===== src/rtl/apb_pkg.sv =====
// Shared widths, state encoding and default ID byte for the APB register slave.
package apb_pkg;

    localparam int ADDR_W = 7;
    localparam int DATA_W = 8;

    localparam logic [DATA_W-1:0] ID_DEFAULT = 8'hA5;

    typedef enum logic {
        IDLE   = 1'b0,
        ACCESS = 1'b1
    } apb_state_e;

endpackage


===== src/rtl/apb_slave_regfile.sv =====
// DEPTH x 8-bit register file: one synchronous write port, one combinational read port,
// synchronous reset of every entry. Out-of-range addresses never write and read as zero.
module apb_slave_regfile
    import apb_pkg::*;
#(
    parameter int DEPTH = 32
) (
    input  logic              clk_i,
    input  logic              reset_i,
    input  logic              we_i,
    input  logic [ADDR_W-1:0] waddr_i,
    input  logic [DATA_W-1:0] wdata_i,
    input  logic [ADDR_W-1:0] raddr_i,
    output logic [DATA_W-1:0] rdata_o
);

    localparam int IW = (DEPTH > 1) ? $clog2(DEPTH) : 1;
    localparam logic [ADDR_W:0] DEPTH_W = (ADDR_W + 1)'(DEPTH);

    logic [DATA_W-1:0] mem_q [DEPTH];

    always_ff @(posedge clk_i) begin
        if (reset_i) begin
            for (int i = 0; i < DEPTH; i++) begin
                mem_q[i] <= '0;
            end
        end else if (we_i && ({1'b0, waddr_i} < DEPTH_W)) begin
            mem_q[waddr_i[IW-1:0]] <= wdata_i;
        end
    end

    always_comb begin
        rdata_o = '0;
        if ({1'b0, raddr_i} < DEPTH_W) begin
            rdata_o = mem_q[raddr_i[IW-1:0]];
        end
    end

endmodule


===== src/rtl/apb_slave.sv =====
// APB register slave with read-only ID byte at address 0 and optional wait states.
// Wait-state counter exists only when APB_SLAVE_WAIT_EN is defined; otherwise every transfer is zero-wait.
module apb_slave
    import apb_pkg::*;
#(
    parameter int                DEPTH       = 32,
    parameter int                WAIT_CYCLES = 1,
    parameter logic [DATA_W-1:0] ID_VALUE    = ID_DEFAULT
) (
    input  logic              PCLK,
    input  logic              PRESET,
    input  logic              PSELECT,
    input  logic              PENABLE,
    input  logic              PWRITE,
    input  logic [ADDR_W-1:0] PADDR,
    input  logic [DATA_W-1:0] PWDATA,
    output logic [DATA_W-1:0] PRDATA,
    output logic              PREADY,
    output logic              PSLVERR
);

    localparam logic [ADDR_W:0] DEPTH_W = (ADDR_W + 1)'(DEPTH);

`ifdef APB_SLAVE_WAIT_EN
    localparam logic [3:0] WAIT_LD = 4'(WAIT_CYCLES);
    logic [3:0] cnt_q, cnt_d;
`else
    localparam int unusedWaitCycles = WAIT_CYCLES;
`endif

    apb_state_e        state_q, state_d;
    logic [ADDR_W-1:0] addr_q, addr_d;
    logic              write_q, write_d;
    logic [DATA_W-1:0] wdata_q, wdata_d;
    logic [DATA_W-1:0] prdata_q, prdata_d;
    logic              pready_q, pready_d;
    logic              pslverr_q, pslverr_d;

    logic              do_access;
    logic [ADDR_W-1:0] acc_addr;
    logic              acc_write;
    logic [DATA_W-1:0] acc_wdata;
    logic              acc_err;
    logic              rf_we;
    logic [DATA_W-1:0] rf_rdata;

    apb_slave_regfile #(
        .DEPTH(DEPTH)
    ) u_regfile (
        .clk_i  (PCLK),
        .reset_i(PRESET),
        .we_i   (rf_we),
        .waddr_i(acc_addr),
        .wdata_i(acc_wdata),
        .raddr_i(acc_addr),
        .rdata_o(rf_rdata)
    );

    // A zero-wait access uses the live bus values on the setup edge; later accesses use the latched copy.
    always_comb begin
        state_d   = state_q;
        addr_d    = addr_q;
        write_d   = write_q;
        wdata_d   = wdata_q;
        prdata_d  = prdata_q;
        pready_d  = pready_q;
        pslverr_d = pslverr_q;
`ifdef APB_SLAVE_WAIT_EN
        cnt_d     = cnt_q;
`endif
        do_access = 1'b0;
        acc_addr  = addr_q;
        acc_write = write_q;
        acc_wdata = wdata_q;

        case (state_q)
            IDLE: begin
                if (PSELECT && !PENABLE) begin
                    state_d   = ACCESS;
                    addr_d    = PADDR;
                    write_d   = PWRITE;
                    wdata_d   = PWDATA;
                    acc_addr  = PADDR;
                    acc_write = PWRITE;
                    acc_wdata = PWDATA;
`ifdef APB_SLAVE_WAIT_EN
                    cnt_d     = WAIT_LD;
                    do_access = (WAIT_LD == 4'd0);
`else
                    do_access = 1'b1;
`endif
                end
            end
            ACCESS: begin
                if (pready_q) begin
                    state_d   = IDLE;
                    pready_d  = 1'b0;
                    pslverr_d = 1'b0;
                end else if (!PSELECT) begin
                    state_d = IDLE;
                end
`ifdef APB_SLAVE_WAIT_EN
                else begin
                    cnt_d     = cnt_q - 4'd1;
                    do_access = (cnt_q == 4'd1);
                end
`endif
            end
            default: state_d = IDLE;
        endcase

        acc_err = ({1'b0, acc_addr} >= DEPTH_W) || (acc_write && (acc_addr == '0));
        rf_we   = do_access && acc_write && !acc_err;

        if (do_access) begin
            pready_d  = 1'b1;
            pslverr_d = acc_err;
            if (!acc_write) begin
                prdata_d = acc_err ? '0 : ((acc_addr == '0) ? ID_VALUE : rf_rdata);
            end
        end
    end

    always_ff @(posedge PCLK) begin
        if (PRESET) begin
            state_q   <= IDLE;
            addr_q    <= '0;
            write_q   <= 1'b0;
            wdata_q   <= '0;
            prdata_q  <= '0;
            pready_q  <= 1'b0;
            pslverr_q <= 1'b0;
`ifdef APB_SLAVE_WAIT_EN
            cnt_q     <= '0;
`endif
        end else begin
            state_q   <= state_d;
            addr_q    <= addr_d;
            write_q   <= write_d;
            wdata_q   <= wdata_d;
            prdata_q  <= prdata_d;
            pready_q  <= pready_d;
            pslverr_q <= pslverr_d;
`ifdef APB_SLAVE_WAIT_EN
            cnt_q     <= cnt_d;
`endif
        end
    end

    assign PRDATA  = prdata_q;
    assign PREADY  = pready_q;
    assign PSLVERR = pslverr_q;

endmodule


===== config.mk =====
export PLATFORM = asap7
export DESIGN_NAME = apb_slave
export DESIGN_NICKNAME = d
export VERILOG_FILES = /design/src/rtl/apb_pkg.sv /design/src/rtl/apb_slave_regfile.sv /design/src/rtl/apb_slave.sv
export SDC_FILE = /design/constraint.sdc
export NUM_CORES = 1
export LEC_CHECK = 0
export BUFFER_PORTS_ARGS = -buffer_cell BUFx2_ASAP7_75t_R
export CAP_MARGIN = 20
export CORE_ASPECT_RATIO = 0.7
export CORE_UTILIZATION = 58
export CORNER = BC
export CTS_BUF_LIST = BUFx8_ASAP7_75t_R
export CTS_CLUSTER_SIZE = 30
export DETAILED_ROUTE_END_ITERATION = 16
export MAX_ROUTING_LAYER = M5
export PLACE_DENSITY_LB_ADDON = 0.12
export SLEW_MARGIN = 0
export SYNTH_ARGS = -nofsm -noshare
export SYNTH_HDL_FRONTEND = slang
export SYNTH_HIERARCHICAL = 1
export SYNTH_MINIMUM_KEEP_SIZE = 0
export SYNTH_SLANG_ARGS = --single-unit

===== constraint.sdc =====
# times in ps, capacitances in fF
create_clock -name PCLK -period 310 [get_ports PCLK]
set_input_delay 0 -clock PCLK [delete_from_list [all_inputs] [get_ports PCLK]]
set_output_delay 0 -clock PCLK [all_outputs]
set_load 0.5 [all_outputs]

---- After elaboration in Yosys (flattened, before gate mapping) ----
Memory sizes are Yosys's and may differ from the RTL's.
Index checks and enable logic that the tools add are counted.
cells by class
  order comparisons ....................... 2
  multiplexer cells ....................... 27
  bitwise operators ....................... 2
  reductions and logical operators ........ 14
operators by type and width
  kind                number
  $mux 8              6
  $mux 1              17
  $mux 7              2
  $reduce_or 8->1     1
  $ge 7x6->1 const B  1
  $logic_not 7->1     1
  $lt 7x6->1 const B  1
  $logic_and 1x1->1   5
  $mux 5              1
  $reduce_and 2->1    2
  $reduce_bool 2->1   2
  $logic_not 1->1     2
  $not 1->1           2
  $pmux 1 s2          1
  $logic_or 1x1->1    1
word-level totals
  bits in registers ....................... 27
  memory bits (writable) .................. 256
  output and inout bits ................... 10
  memories ................................ 1
memories
  memory           words  width  rd ports  clocked after memory_dff  wr ports  line                     source
  u_regfile.mem_q  32     8      1         0                         32        apb_slave_regfile.sv:20  logic [DATA_W-1:0] mem_q [DEPTH];

---- Depth between registers and ports, before layout ----
Gate-level depths: netlist of run 1.
  word-level depth ........................ 15
  gate-level depth with buffers ........... 17
  depth with buffers taken out ............ 12

---- By module ----
The synthesis of run 1 kept the hierarchy.
by module, submodules not included
  module             times used  cells each  area each (um^2)
  apb_slave_regfile  1           1425        189.802
  apb_slave          1           160         21.447

---- Worst setup path after synthesis of run 1 ----
OpenSTA, ideal clock, no wires.
  path type ............................... flip-flop to flip-flop
  start ................................... register state_q
  end ..................................... register prdata_q[5] (netlist: PRDATA[5])
  library setup time ...................... 7.0 ps
  data arrival time ....................... 329.8 ps
  path slack .............................. -26.8 ps
  stages on the path, launching flop included .. 16
  cells stage by stage .................... DFFHQNx1 -> BUFx6f -> AND3x4 -> BUFx12f -> AND2x2 -> OR2x2 -> BUFx4f -> BUFx3 -> BUFx3 -> NAND2x1 -> AO33x2 -> OR4x1 -> OA211x2 -> AND2x2 -> AO32x1 -> AO21x2
between the ends
  word-level cells in the longest chain between the ends .. 5
  elaborated cells between the ends (all ways) .. 14
RTL lines
  item                                        line                     source
  start: declaration                          apb_slave.sv:31          apb_state_e state_q, state_d;
  start signal: assignment                    apb_slave.sv:137         state_q <= state_d;
  $mux 7 (*)                                  -
  net acc_addr[1]                             apb_slave.sv:40          logic [ADDR_W-1:0] acc_addr;
  $mem_v2 32x8 or $lt 7x6->1 (tied branches)  -
  $mux 8 (*)                                  apb_slave_regfile.sv:34  if ({1'b0, raddr_i} < DEPTH_W) begin
  net rf_rdata[5]                             apb_slave.sv:45          logic [DATA_W-1:0] rf_rdata;
  $mux 8 (*) (2 in series)                    apb_slave.sv:119         prdata_d = acc_err ? '0 : ((acc_addr == '0) ? ID_VALUE : rf_rdata);
  end signal: assignment                      apb_slave.sv:141         prdata_q <= prdata_d;
  end: declaration                            apb_slave.sv:35          logic [DATA_W-1:0] prdata_q, prdata_d;
Mark *: on every way through the listed nets, which the timed path passes. The rest lies on a longest branch.
A chain may end at the register's enable or synchronous reset.

---- Worst setup path after layout of run 1 ----
  start ................................... register state_q
  end ..................................... register prdata_q[7] (netlist: PRDATA[7])
Same word-level chain as after synthesis.

==> results.py, run 1 <==
metrics = {
    "grt": {
        "grt-ovfl-total": 0,
        "grt_max_degree": 84,
        "grt_pass1_vias": 12500,
        "grt_pass1_wl_mm": 6.95,
        "track_usage_pct": 15.8,
    },
    "floorplanning": {
        "pin_count": 30,
        "fp.dieW_um": 24.8,
        "die_y_um": 18.0,
        "design.core.area_um2": 356,
        "start_util_pct": 59.3,
        "rows": 58,
        "dieArea_um2": 446,
    },
    "setup_path": {
        "r2r_setup_slack_ps": -1,
        "cp.required_ps": 372,
        "r2r_start": "state_q",
        "arrival_ps": 373,
        "critical_path_class": "register to register",
        "cp-start-kind": "register",
        "end_kind": "register",
        "r2r-end": "PRDATA[7]",
        "path_max_fanout": 30,
        "ff2ff_path_depth": 11,
        "critPathLaunch": "state_q",
        "endpoint": "PRDATA[7]",
    },
    "logic_synthesis": {
        "synth_most_common_cell": "OA21x2",
        "async_reset_ff_share_pct": 0,
        "ys_ff_latch": 283,
        "netlist_top_cells_count": "OA21x2 (299), OAI21x1 (287), DFFHQNx1 (283)",
        "synth.cell_area_um2": 211,
        "synth_top_cell_by_area": "DFFHQNx1",
        "yosysUniqueCellTypes": 37,
        "synth_nets": 1605,
        "synth_cells": 1585,
        "yosys-top-cells-area": "DFFHQNx1 (39%), OAI21x1 (16%), OA21x2 (14%), NAND2x1 (5.4%), OA211x2 (5.0%)",
        "yosysWarningCount": 33,
        "post_synth.cell_area_avg_um2": 0.133,
        "yosysSeqAreaShare_pct": 39.1,
        "synth_ff_type": "DFFHQNx1",
        "synth_top_area_share_pct": 39.1,
    },
    "place": {
        "dp_cells": 1643,
        "detailed_place_hpwl_mm": 2.95,
        "gp_congestion": 0.659,
        "place_area_um2": 211,
        "portBuffers": 29,
    },
    "layout": {
        "area_delta_synth_final_pct": 6.42,
        "nNetsFinal": 1654,
        "final_cell_area_um2": 225,
        "diodes": 0,
        "layout-drive-gt1-share_pct": 44.4,
        "nFillCells": 1770,
        "finalNonFillerCells": 1770,
    },
    "route": {
        "drt_pass1_iterations": 4,
        "detail-route-antenna-nets": 0,
        "vias_per_cell": 8.22,
        "drtIter0Drc": 354,
        "avgRoutedWirePerCell_um": 2.58,
        "drt_wl_total_mm": 4.56,
        "route.detailed.drc": 0,
        "vias": 14500,
    },
    "timing": {
        "period_share_pct": 100,
        "fin_ws_ps": -1.45,
        "maxSlewHeadroom_pct": -0.587,
        "hold_viol": 0,
        "tightest_slew_ps": 322,
        "fmaxAchievable_mhz": 3210,
        "maxSlewViolCount": 7,
        "fin_skew_ps": 5.31,
        "setup_viol": 1,
        "period_minus_slack_ps": 311,
        "rsz0062_at_grt": "yes",
    },
    "worst_hold_path": {
        "min_path_type": "input pin to register",
    },
    "cts": {
        "cts-root-buf": "BUFx8",
        "insertion_delay_ps": 66,
        "cts_tree": "built",
        "clk_pin_slew_ps": 13,
        "clock_sinks": 283,
        "numCtsBuffers": 31,
        "clock_path_buffers": 3,
        "htree_levels": 1,
    },
    "status": {
        "status": "finished with violations",
        "failed_checks": "slew limit, setup timing",
    },
    "power_and_ir_drop": {
        "power_density_mw_per_mm2": 12600,
        "ir_worst_vdd_mv": 4.20,
        "total_leakage_power_nw": 167,
    },
    "job": {
        "drv_cap": 0,
    },
}
[registers in the layout, indices dropped and copies added, names as in the netlist]
register	flops
PREADY	1
u_regfile/mem_q	256
write_q	1
PSLVERR	1
wdata_q	8
PRDATA	8
state_q	1
addr_q	7
[worst max-delay path, cell delays in order, from the launching register on]
cell      delay, ps
DFFHQNx1         41
AND3x4           28
NOR2x1           13
OR2x6            24
BUFx6f           19
OA211x2          40
OA21x2           18
OR3x1            25
OA211x2          25
AND2x2           16
AO32x1           21
AO21x2           18
[report_power, final]
part / internal [mW] / switching [mW] / total, mW / leakage [nW]
clock network: 0.603 / 0.492 / 1.10 / 6.50
logic: 0.141 / 0.216 / 0.357 / 113
registers: 1.39 / 0.00353 / 1.39 / 46.7
[worst min-delay path by stage]
stage	endpoint	from	cells past startpoint	slack, ps
floorplan	addr_q[1]	PADDR[1]	2	17
global placement	wdata_q[0]	PWDATA[0]	3	31
detailed placement	wdata_q[0]	PWDATA[0]	3	31
CTS	addr_q[2]	PADDR[2]	6	0.5
global route	addr_q[2]	PADDR[2]	6	1
finish	u_regfile/mem_q[1][3]	PRESET	5	0.3
[placed cells by master (no fill, tap or decap), types with 2 or more instances in the layout]
| master | n |
|---|---|
| OR5x1 | 4 |
| AND2x2 | 27 |
| OR2x2 | 54 |
| INVx4 | 2 |
| OA211x2 | 90 |
| BUFx8 | 41 |
| AND3x1 | 14 |
| OAI21x1 | 287 |
| OR3x1 | 29 |
| BUFx2 | 101 |
| AND2x4 | 4 |
| INVx1 | 113 |
| INVx2 | 3 |
| AO21x1 | 8 |
| AND5x2 | 5 |
| BUFx12f | 3 |
| OR4x1 | 15 |
| OA21x2 | 299 |
| OA31x2 | 4 |
| INVx3 | 2 |
| AND4x1 | 2 |
| AND4x2 | 3 |
| BUFx10 | 2 |
| OR2x6 | 3 |
| NOR2x1 | 22 |
| DFFHQNx1 | 283 |
| AO21x2 | 4 |
| AO33x2 | 8 |
| AO222x2 | 8 |
| BUFx6f | 23 |
| BUFx3 | 43 |
| NAND2x1 | 131 |
| AO32x1 | 8 |
[metrics by stage]
stage | power, mW | hold WS [ps] | setup TNS (ps) | utilization [%] | worst slack [ps]
global placement | 1.76 | 30.8 | 0 | 59.3 | 7.63
finish | 2.84 | 0.275 | -1.45 | 63.1 | -1.45
detailed placement | 1.76 | 31.0 | 0 | 59.3 | 5.85
global route | 2.90 | 1.11 | -4.87 | 63.1 | -2.14
floorplan | 1.73 | 16.8 | -31.6 | - | -7.95
CTS | 2.84 | 0.482 | 0 | 62.9 | 5.89
[cell type report]
cell class	count	area (µm²)	area share, %
multi-input combinational	1036	110	49.1
timing repair buffer	173	15.8	7.02
sequential	283	82.5	36.7
tap	116	3.38	1.50
clock buffer	41	7.17	3.19
inverter	109	4.96	2.21
clock inverter	12	0.583	0.259
[metal layers]
metal	GRT usage [%]	vias up	routed length (µm)
M7	-	-	0
M6	-	0	0
M5	1.28	0	65
M2	33.9	8093	2080
M4	3.28	64	477
M3	21.1	787	1940
M1	-	5603	-
[cell families (layout without fill, tap and decap cells)]
group                  count (synthesis)  after routing  share of synthesized area [%]
buffers and inverters                266            335                           8.92
AOI/OAI and AO/OA                    718            718                           38.0
DFF                                  283            283                           39.1
and+or+nand+nor                      318            318                           14.0
[what timing repair did]
item                                   CTS  global route
endpoints found under the hold margin   50             0
setup endpoints to repair                0            17
setup buffers                            0             1
hold buffers                            73             0
gates resized for setup                  0            12
No activity file was read; power rests on OpenSTA's default activity.
==> run 2: changes to the inputs <==
- CELL_PAD_IN_SITES_DETAIL_PLACEMENT: unset -> 0
- CELL_PAD_IN_SITES_GLOBAL_PLACEMENT: unset -> 2
- CORE_UTILIZATION: 58 -> 40
==> results.py, run 2 (synthesis results as in run 1) <==
metrics = {
    "status": {
        "status": "finished, final reports clean",
    },
    "setup_path": {
        "cpPeakStageDelay_ps": 47,
        "path_max_fanout": 16,
        "cp.required_ps": 363,
        "cp.buffers_inverters": 4,
        "cp-start-kind": "register",
        "slowest_stage": "OR5x1",
        "crit_family": "simple AND/OR/NAND/NOR gates",
        "crit_chain": "BUFx3 > INVx3 > OA31x2 > OAI22x1 > AND4x1 > INVx1 > OR5x1 > OR3x1 > BUFx6f > OAI21x1 > OA21x2",
        "critical_path_class": "register to register",
        "end_kind": "register",
        "arrival_ps": 359,
    },
    "timing": {
        "hold_ws_ps": 5.97,
        "setup_viol": 0,
        "maxSlewViolCount": 0,
        "tightest_slew_ps": 278,
        "maxSlewHeadroom_pct": 13.1,
        "rsz0062_at_grt": "no",
        "period_minus_slack_ps": 306,
        "period_share_pct": 98.7,
        "fmaxAchievable_mhz": 3270,
        "tns_ps": 0,
        "fin_ws_ps": 4.13,
        "hold_viol": 0,
        "fin_skew_ps": 4.35,
    },
    "route": {
        "route.detailed.drc": 0,
        "drt_pass1_iterations": 4,
        "drtIter0Drc": 320,
        "drt_wl_total_mm": 5.22,
        "avgRoutedWirePerCell_um": 2.84,
        "vias_per_cell": 7.93,
        "detail-route-antenna-nets": 0,
        "vias": 14600,
    },
    "floorplanning": {
        "rows": 70,
        "fp.dieW_um": 29.5,
        "design.core.area_um2": 518,
        "dieArea_um2": 625,
        "pin_count": 30,
        "die_y_um": 21.2,
        "start_util_pct": 40.7,
    },
    "cts": {
        "htree_levels": 2,
        "cts_tree": "built",
        "numCtsBuffers": 35,
        "clock_sinks": 283,
        "clock_path_buffers": 3,
        "post-cts-setup-buffers": 0,
        "insertion_delay_ps": 62,
        "cts-root-buf": "BUFx8",
        "clk_pin_slew_ps": 13,
    },
    "layout": {
        "area_delta_synth_final_pct": 7.59,
        "largest_register_ffs": 256,
        "diodes": 0,
        "top_register": "u_regfile/mem_q",
        "final_cell_mix": "OA21x2 (299), OAI21x1 (287), DFFHQNx1 (283)",
        "nNetsFinal": 1668,
        "layout-drive-gt1-share_pct": 44.7,
        "final_common_cell": "OA21x2",
        "postLayoutCoreUtil_pct": 43.8,
    },
    "grt": {
        "grt_max_degree": 90,
        "track_usage_pct": 12.9,
        "grt_pass1_vias": 12800,
        "grt-ovfl-total": 0,
        "grt_pass1_wl_mm": 7.71,
    },
    "place": {
        "dpl_worst_slack_ps": 10.5,
        "detailed_place_hpwl_mm": 3.45,
        "gp_congestion": 0.619,
        "portBuffers": 29,
    },
    "power_and_ir_drop": {
        "ir_worst_vdd_mv": 4.77,
        "total_leakage_power_nw": 168,
        "power.total_mw": 2.87,
        "power_density_mw_per_mm2": 12600,
    },
    "worst_hold_path": {
        "min_path_type": "input pin to register",
    },
    "job": {
        "drv_cap": 0,
    },
}
==> run 2: report_power, final <==
group | leakage, nW | switching [mW] | internal (mW) | total (mW)
combinational | 115 | 0.222 | 0.140 | 0.363
sequential | 46.7 | 0.00353 | 1.39 | 1.39
clock | 6.60 | 0.503 | 0.618 | 1.12
total | 168 | 0.729 | 2.15 | 2.87
==> run 2: worst paths after layout <==
check                   startpoint                endpoint  slack [ps]  cells after the start
max                        state_q  u_regfile/mem_q[28][4]           4                     11
min                       PADDR[4]               addr_q[4]           6                      6
max reg2reg                state_q  u_regfile/mem_q[28][4]           4                     11
min reg2reg  u_regfile/mem_q[4][7]   u_regfile/mem_q[4][7]          46                      2
==> run 2: layout make-up <==
| type | count | area [µm²] |
|---|---|---|
| sequential | 283 | 82.5 |
| multi-input combinational | 1036 | 110 |
| clock inverter | 11 | 0.510 |
| clock buffer | 42 | 7.35 |
| inverter | 109 | 4.94 |
| fill | 2593 | 291 |
| tap | 176 | 5.13 |
| timing repair buffer | 183 | 16.6 |
==> run 2: layer usage <==
layer / vias to the layer above / wire length [µm] / share of wire, % / GRT usage (%)
M5: 0 / 67 / 1.3 / 1.17
M3: 521 / 2180 / 42 / 16.8
M7: - / 0 / 0 / -
M4: 66 / 304 / 5.8 / 1.93
M2: 8374 / 2670 / 51 / 28.8
M1: 5627 / - / - / -
M6: 0 / 0 / 0 / -
==> run 2: worst register-to-register path, stage delays in order, from the launching register on <==
cell and delay, ps:
DFFHQNx1 41, BUFx3 22, INVx3 14, OA31x2 20
OAI22x1 17, AND4x1 30, INVx1 14, OR5x1 47
OR3x1 31, BUFx6f 17, OAI21x1 23, OA21x2 20
==> run 2: stage by stage <==
stage	cell area [µm²]	cells
after floorplan	214	1585
after global placement	214	1717
after detailed placement	214	1717
after CTS	227	1840
after global routing	227	1840
final	227	1840
==> run 2: what timing repair did <==
action	4_1_cts	5_1_grt
hold buffers	70	0
endpoints found under the setup margin	0	1
endpoints found under the hold margin	51	0
resized for setup	0	1
==> run 3: changes to the inputs <==
- ABC_AREA: unset -> 1
- CTS_CLUSTER_SIZE: 30 -> unset
==> results.py, run 3 <==
metrics = {
    "status": {
        "status": "finished, final reports clean",
    },
    "logic_synthesis": {
        "yosysWarningCount": 33,
        "yosysUniqueCellTypes": 29,
        "synth.cell_area_um2": 254,
        "synth_top_area_share_pct": 32.5,
        "yosys-top-cells-area": "DFFHQNx1 (33%), NAND3x1 (17%), OAI21x1 (17%), AOI21x1 (7.9%), NAND2x1 (6.2%)",
        "synth_top_cell_by_area": "DFFHQNx1",
        "async_reset_ff_share_pct": 0,
        "ys_ff_latch": 283,
        "yosysSeqAreaShare_pct": 32.5,
        "post_synth.cell_area_avg_um2": 0.136,
        "synth_most_common_cell": "OAI21x1",
        "synth_ff_type": "DFFHQNx1",
        "synth_cells": 1868,
        "netlist_top_cells_count": "OAI21x1 (365), DFFHQNx1 (283), NAND3x1 (266)",
        "synth_nets": 1888,
    },
    "route": {
        "wl_m4_um": 269,
        "route.m3.wl_mm": 2.57,
        "drt_pass1_iterations": 4,
        "avgRoutedWirePerCell_um": 2.73,
        "drtIter0Drc": 252,
        "detail-route-antenna-nets": 0,
        "route.detailed.drc": 0,
        "drt_wl_total_mm": 6.07,
        "wl_m2_mm": 3.14,
        "vias_per_cell": 7.36,
        "vias": 16400,
    },
    "power_and_ir_drop": {
        "p_int_mw": 2.24,
        "p_sw_mw": 0.907,
        "seq_power_share_pct": 44.2,
        "power_density_mw_per_mm2": 11400,
        "ir_worst_vdd_mv": 2.98,
        "netSwitchingFraction_pct": 28.8,
        "total_leakage_power_nw": 180,
        "p_comb_share_pct": 17.1,
        "clkPwrFrac_pct": 38.8,
    },
    "place": {
        "place_area_um2": 262,
        "portBuffers": 29,
        "detailed_place_hpwl_mm": 4.44,
        "gp_congestion": 0.622,
        "dpl_worst_slack_ps": 10.4,
        "dp_cells": 2088,
    },
    "setup_path": {
        "cp.required_ps": 363,
        "critical_path_class": "register to register",
        "r2r_start": "state_q",
        "arrival_ps": 356,
        "path_max_fanout": 19,
        "cp-start-kind": "register",
        "cpMostUsedCell": "OAI21x1",
        "crit_chain": "INVx3 > OAI21x1 > OAI21x1 > BUFx6f > BUFx6f > OR2x2 > AOI21x1 > OAI21x1 > AOI21x1 > OAI21x1 > AOI21x1 > INVx1 > OAI21x1 > NAND2x1 > AOI21x1",
        "end_kind": "register",
        "cpPeakStageDelay_ps": 46,
        "cp.buffers_inverters": 4,
        "r2r-end": "PRDATA[2]",
        "r2r_setup_slack_ps": 7,
        "crit_family": "compound AO/OA/AOI/OAI gates",
        "ff2ff_path_depth": 15,
        "slowest_stage": "DFFHQNx1",
    },
    "floorplanning": {
        "dieArea_um2": 741,
        "design.core.area_um2": 625,
        "rows": 77,
        "die_y_um": 23.1,
        "start_util_pct": 40.6,
        "fp.dieW_um": 32.1,
        "pin_count": 30,
    },
    "timing": {
        "maxSlewViolCount": 0,
        "fin_ws_ps": 7.39,
        "period_minus_slack_ps": 303,
        "hold_viol": 0,
        "maxSlewHeadroom_pct": 64.8,
        "setup_viol": 0,
        "tns_ps": 0,
        "tightest_slew_ps": 113,
        "fmaxAchievable_mhz": 3300,
        "fin_skew_ps": 3.49,
        "period_share_pct": 97.6,
    },
    "cts": {
        "numCtsBuffers": 35,
        "clk_pin_slew_ps": 11,
        "clock_sinks": 283,
        "cts_tree": "built",
        "htree_levels": 2,
        "cts-root-buf": "BUFx8",
        "insertion_delay_ps": 64,
        "clock_path_buffers": 3,
    },
    "layout": {
        "diodes": 0,
        "postLayoutCoreUtil_pct": 44.2,
        "final_cell_area_um2": 276,
        "final_common_cell": "OAI21x1",
        "top_register": "u_regfile/mem_q",
        "finalNonFillerCells": 2223,
        "nNetsFinal": 2028,
        "area_delta_synth_final_pct": 8.86,
        "layout-drive-gt1-share_pct": 23.9,
        "final_cell_mix": "OAI21x1 (365), DFFHQNx1 (283), NAND3x1 (266)",
        "largest_register_ffs": 256,
    },
    "job": {
        "drv_cap": 0,
    },
    "worst_hold_path": {
        "min_path_type": "input pin to register",
        "min_from": "PWDATA[4]",
        "min_delay_worst_endpoint": "u_regfile/mem_q[16][4]",
        "holdPathStages": 6,
    },
    "grt": {
        "grt_pass1_wl_mm": 9.03,
        "grt_pass1_vias": 14700,
        "grt-ovfl-total": 0,
        "grt_max_degree": 59,
        "track_usage_pct": 12.9,
    },
}
==> run 3: cell types whose count changed after synthesis, moves of 49 or more <==
cell and delta:
OA21x2 -298, NAND3x1 +266, AOI21x1 +171, INVx1 +94
OA211x2 -89, OAI21x1 +78, NAND2x1 +49
==> run 3: metal layers <==
metal	global-route usage [%]	part of all wire, %
M5	1.46	1.6
M6	-	0
M7	-	0
M3	17.1	42
M4	1.60	4.4
M2	28.5	52
==> run 3: power by group through the flow <==
stage / Combinational [mW] / Clock (mW) / Sequential, mW
after global routing: 0.560 / 1.29 / 1.39
after floorplan: 0.407 / 0 / 1.43
after CTS: 0.536 / 1.24 / 1.39
after detailed placement: 0.515 / 0 / 1.43
after global placement: 0.515 / 0 / 1.44
final: 0.537 / 1.22 / 1.39
==> run 3: metrics by stage <==
stage                     hold WS (ps)  power (mW)
after floorplan                   4.39        1.84
after global placement            20.9        1.95
after detailed placement          20.7        1.95
after CTS                        0.370        3.17
after global routing              1.64        3.24
final                             6.07        3.15
==> run 3: timing repair <==
| action | 4_1_cts | 5_1_grt |
|---|---|---|
| hold buffers | 67 | 0 |
| resized for setup | 0 | 2 |
| endpoints found under the setup margin | 0 | 14 |
| endpoints found under the hold margin | 46 | 0 |
| setup buffers | 0 | 9 |
==> run 3: area by class of cell <==
type | instances | area [µm²]
Fill cell | 3157 | 349
Multi-Input combinational cell | 1186 | 140
Sequential cell | 283 | 82.5
Timing Repair Buffer | 297 | 30.2
Inverter | 205 | 9.10
Clock buffer | 47 | 8.22
Tap cell | 193 | 5.63
Clock inverter | 12 | 0.598
==> run 3: kinds of logic after synthesis <==
| kind of cell | share of synthesized area, % |
|---|---|
| compound gates | 26.2 |
| flops | 32.5 |
| simple gates | 28.9 |
| buf+inv | 12.4 |
==> run 3: tightest hold or removal path, stage by stage <==
cell	delay, ps
BUFx2	10
BUFx2	12
BUFx2	12
AO21x2	24
NAND3x1	15
OAI21x1	6
==> run 3: how the worst max path moves through the flow <==
stage                     cells after the start  slack (ps)                     end  startpoint
final                                        15           7               PRDATA[2]     state_q
after CTS                                    14          12  u_regfile/mem_q[22][2]     state_q
after global routing                         15       -0.05               PRDATA[2]     state_q
after detailed placement                     15          10               PRDATA[2]     state_q
after global placement                       15          12               PRDATA[0]     state_q
after floorplan                              15          19   u_regfile/mem_q[5][7]     state_q
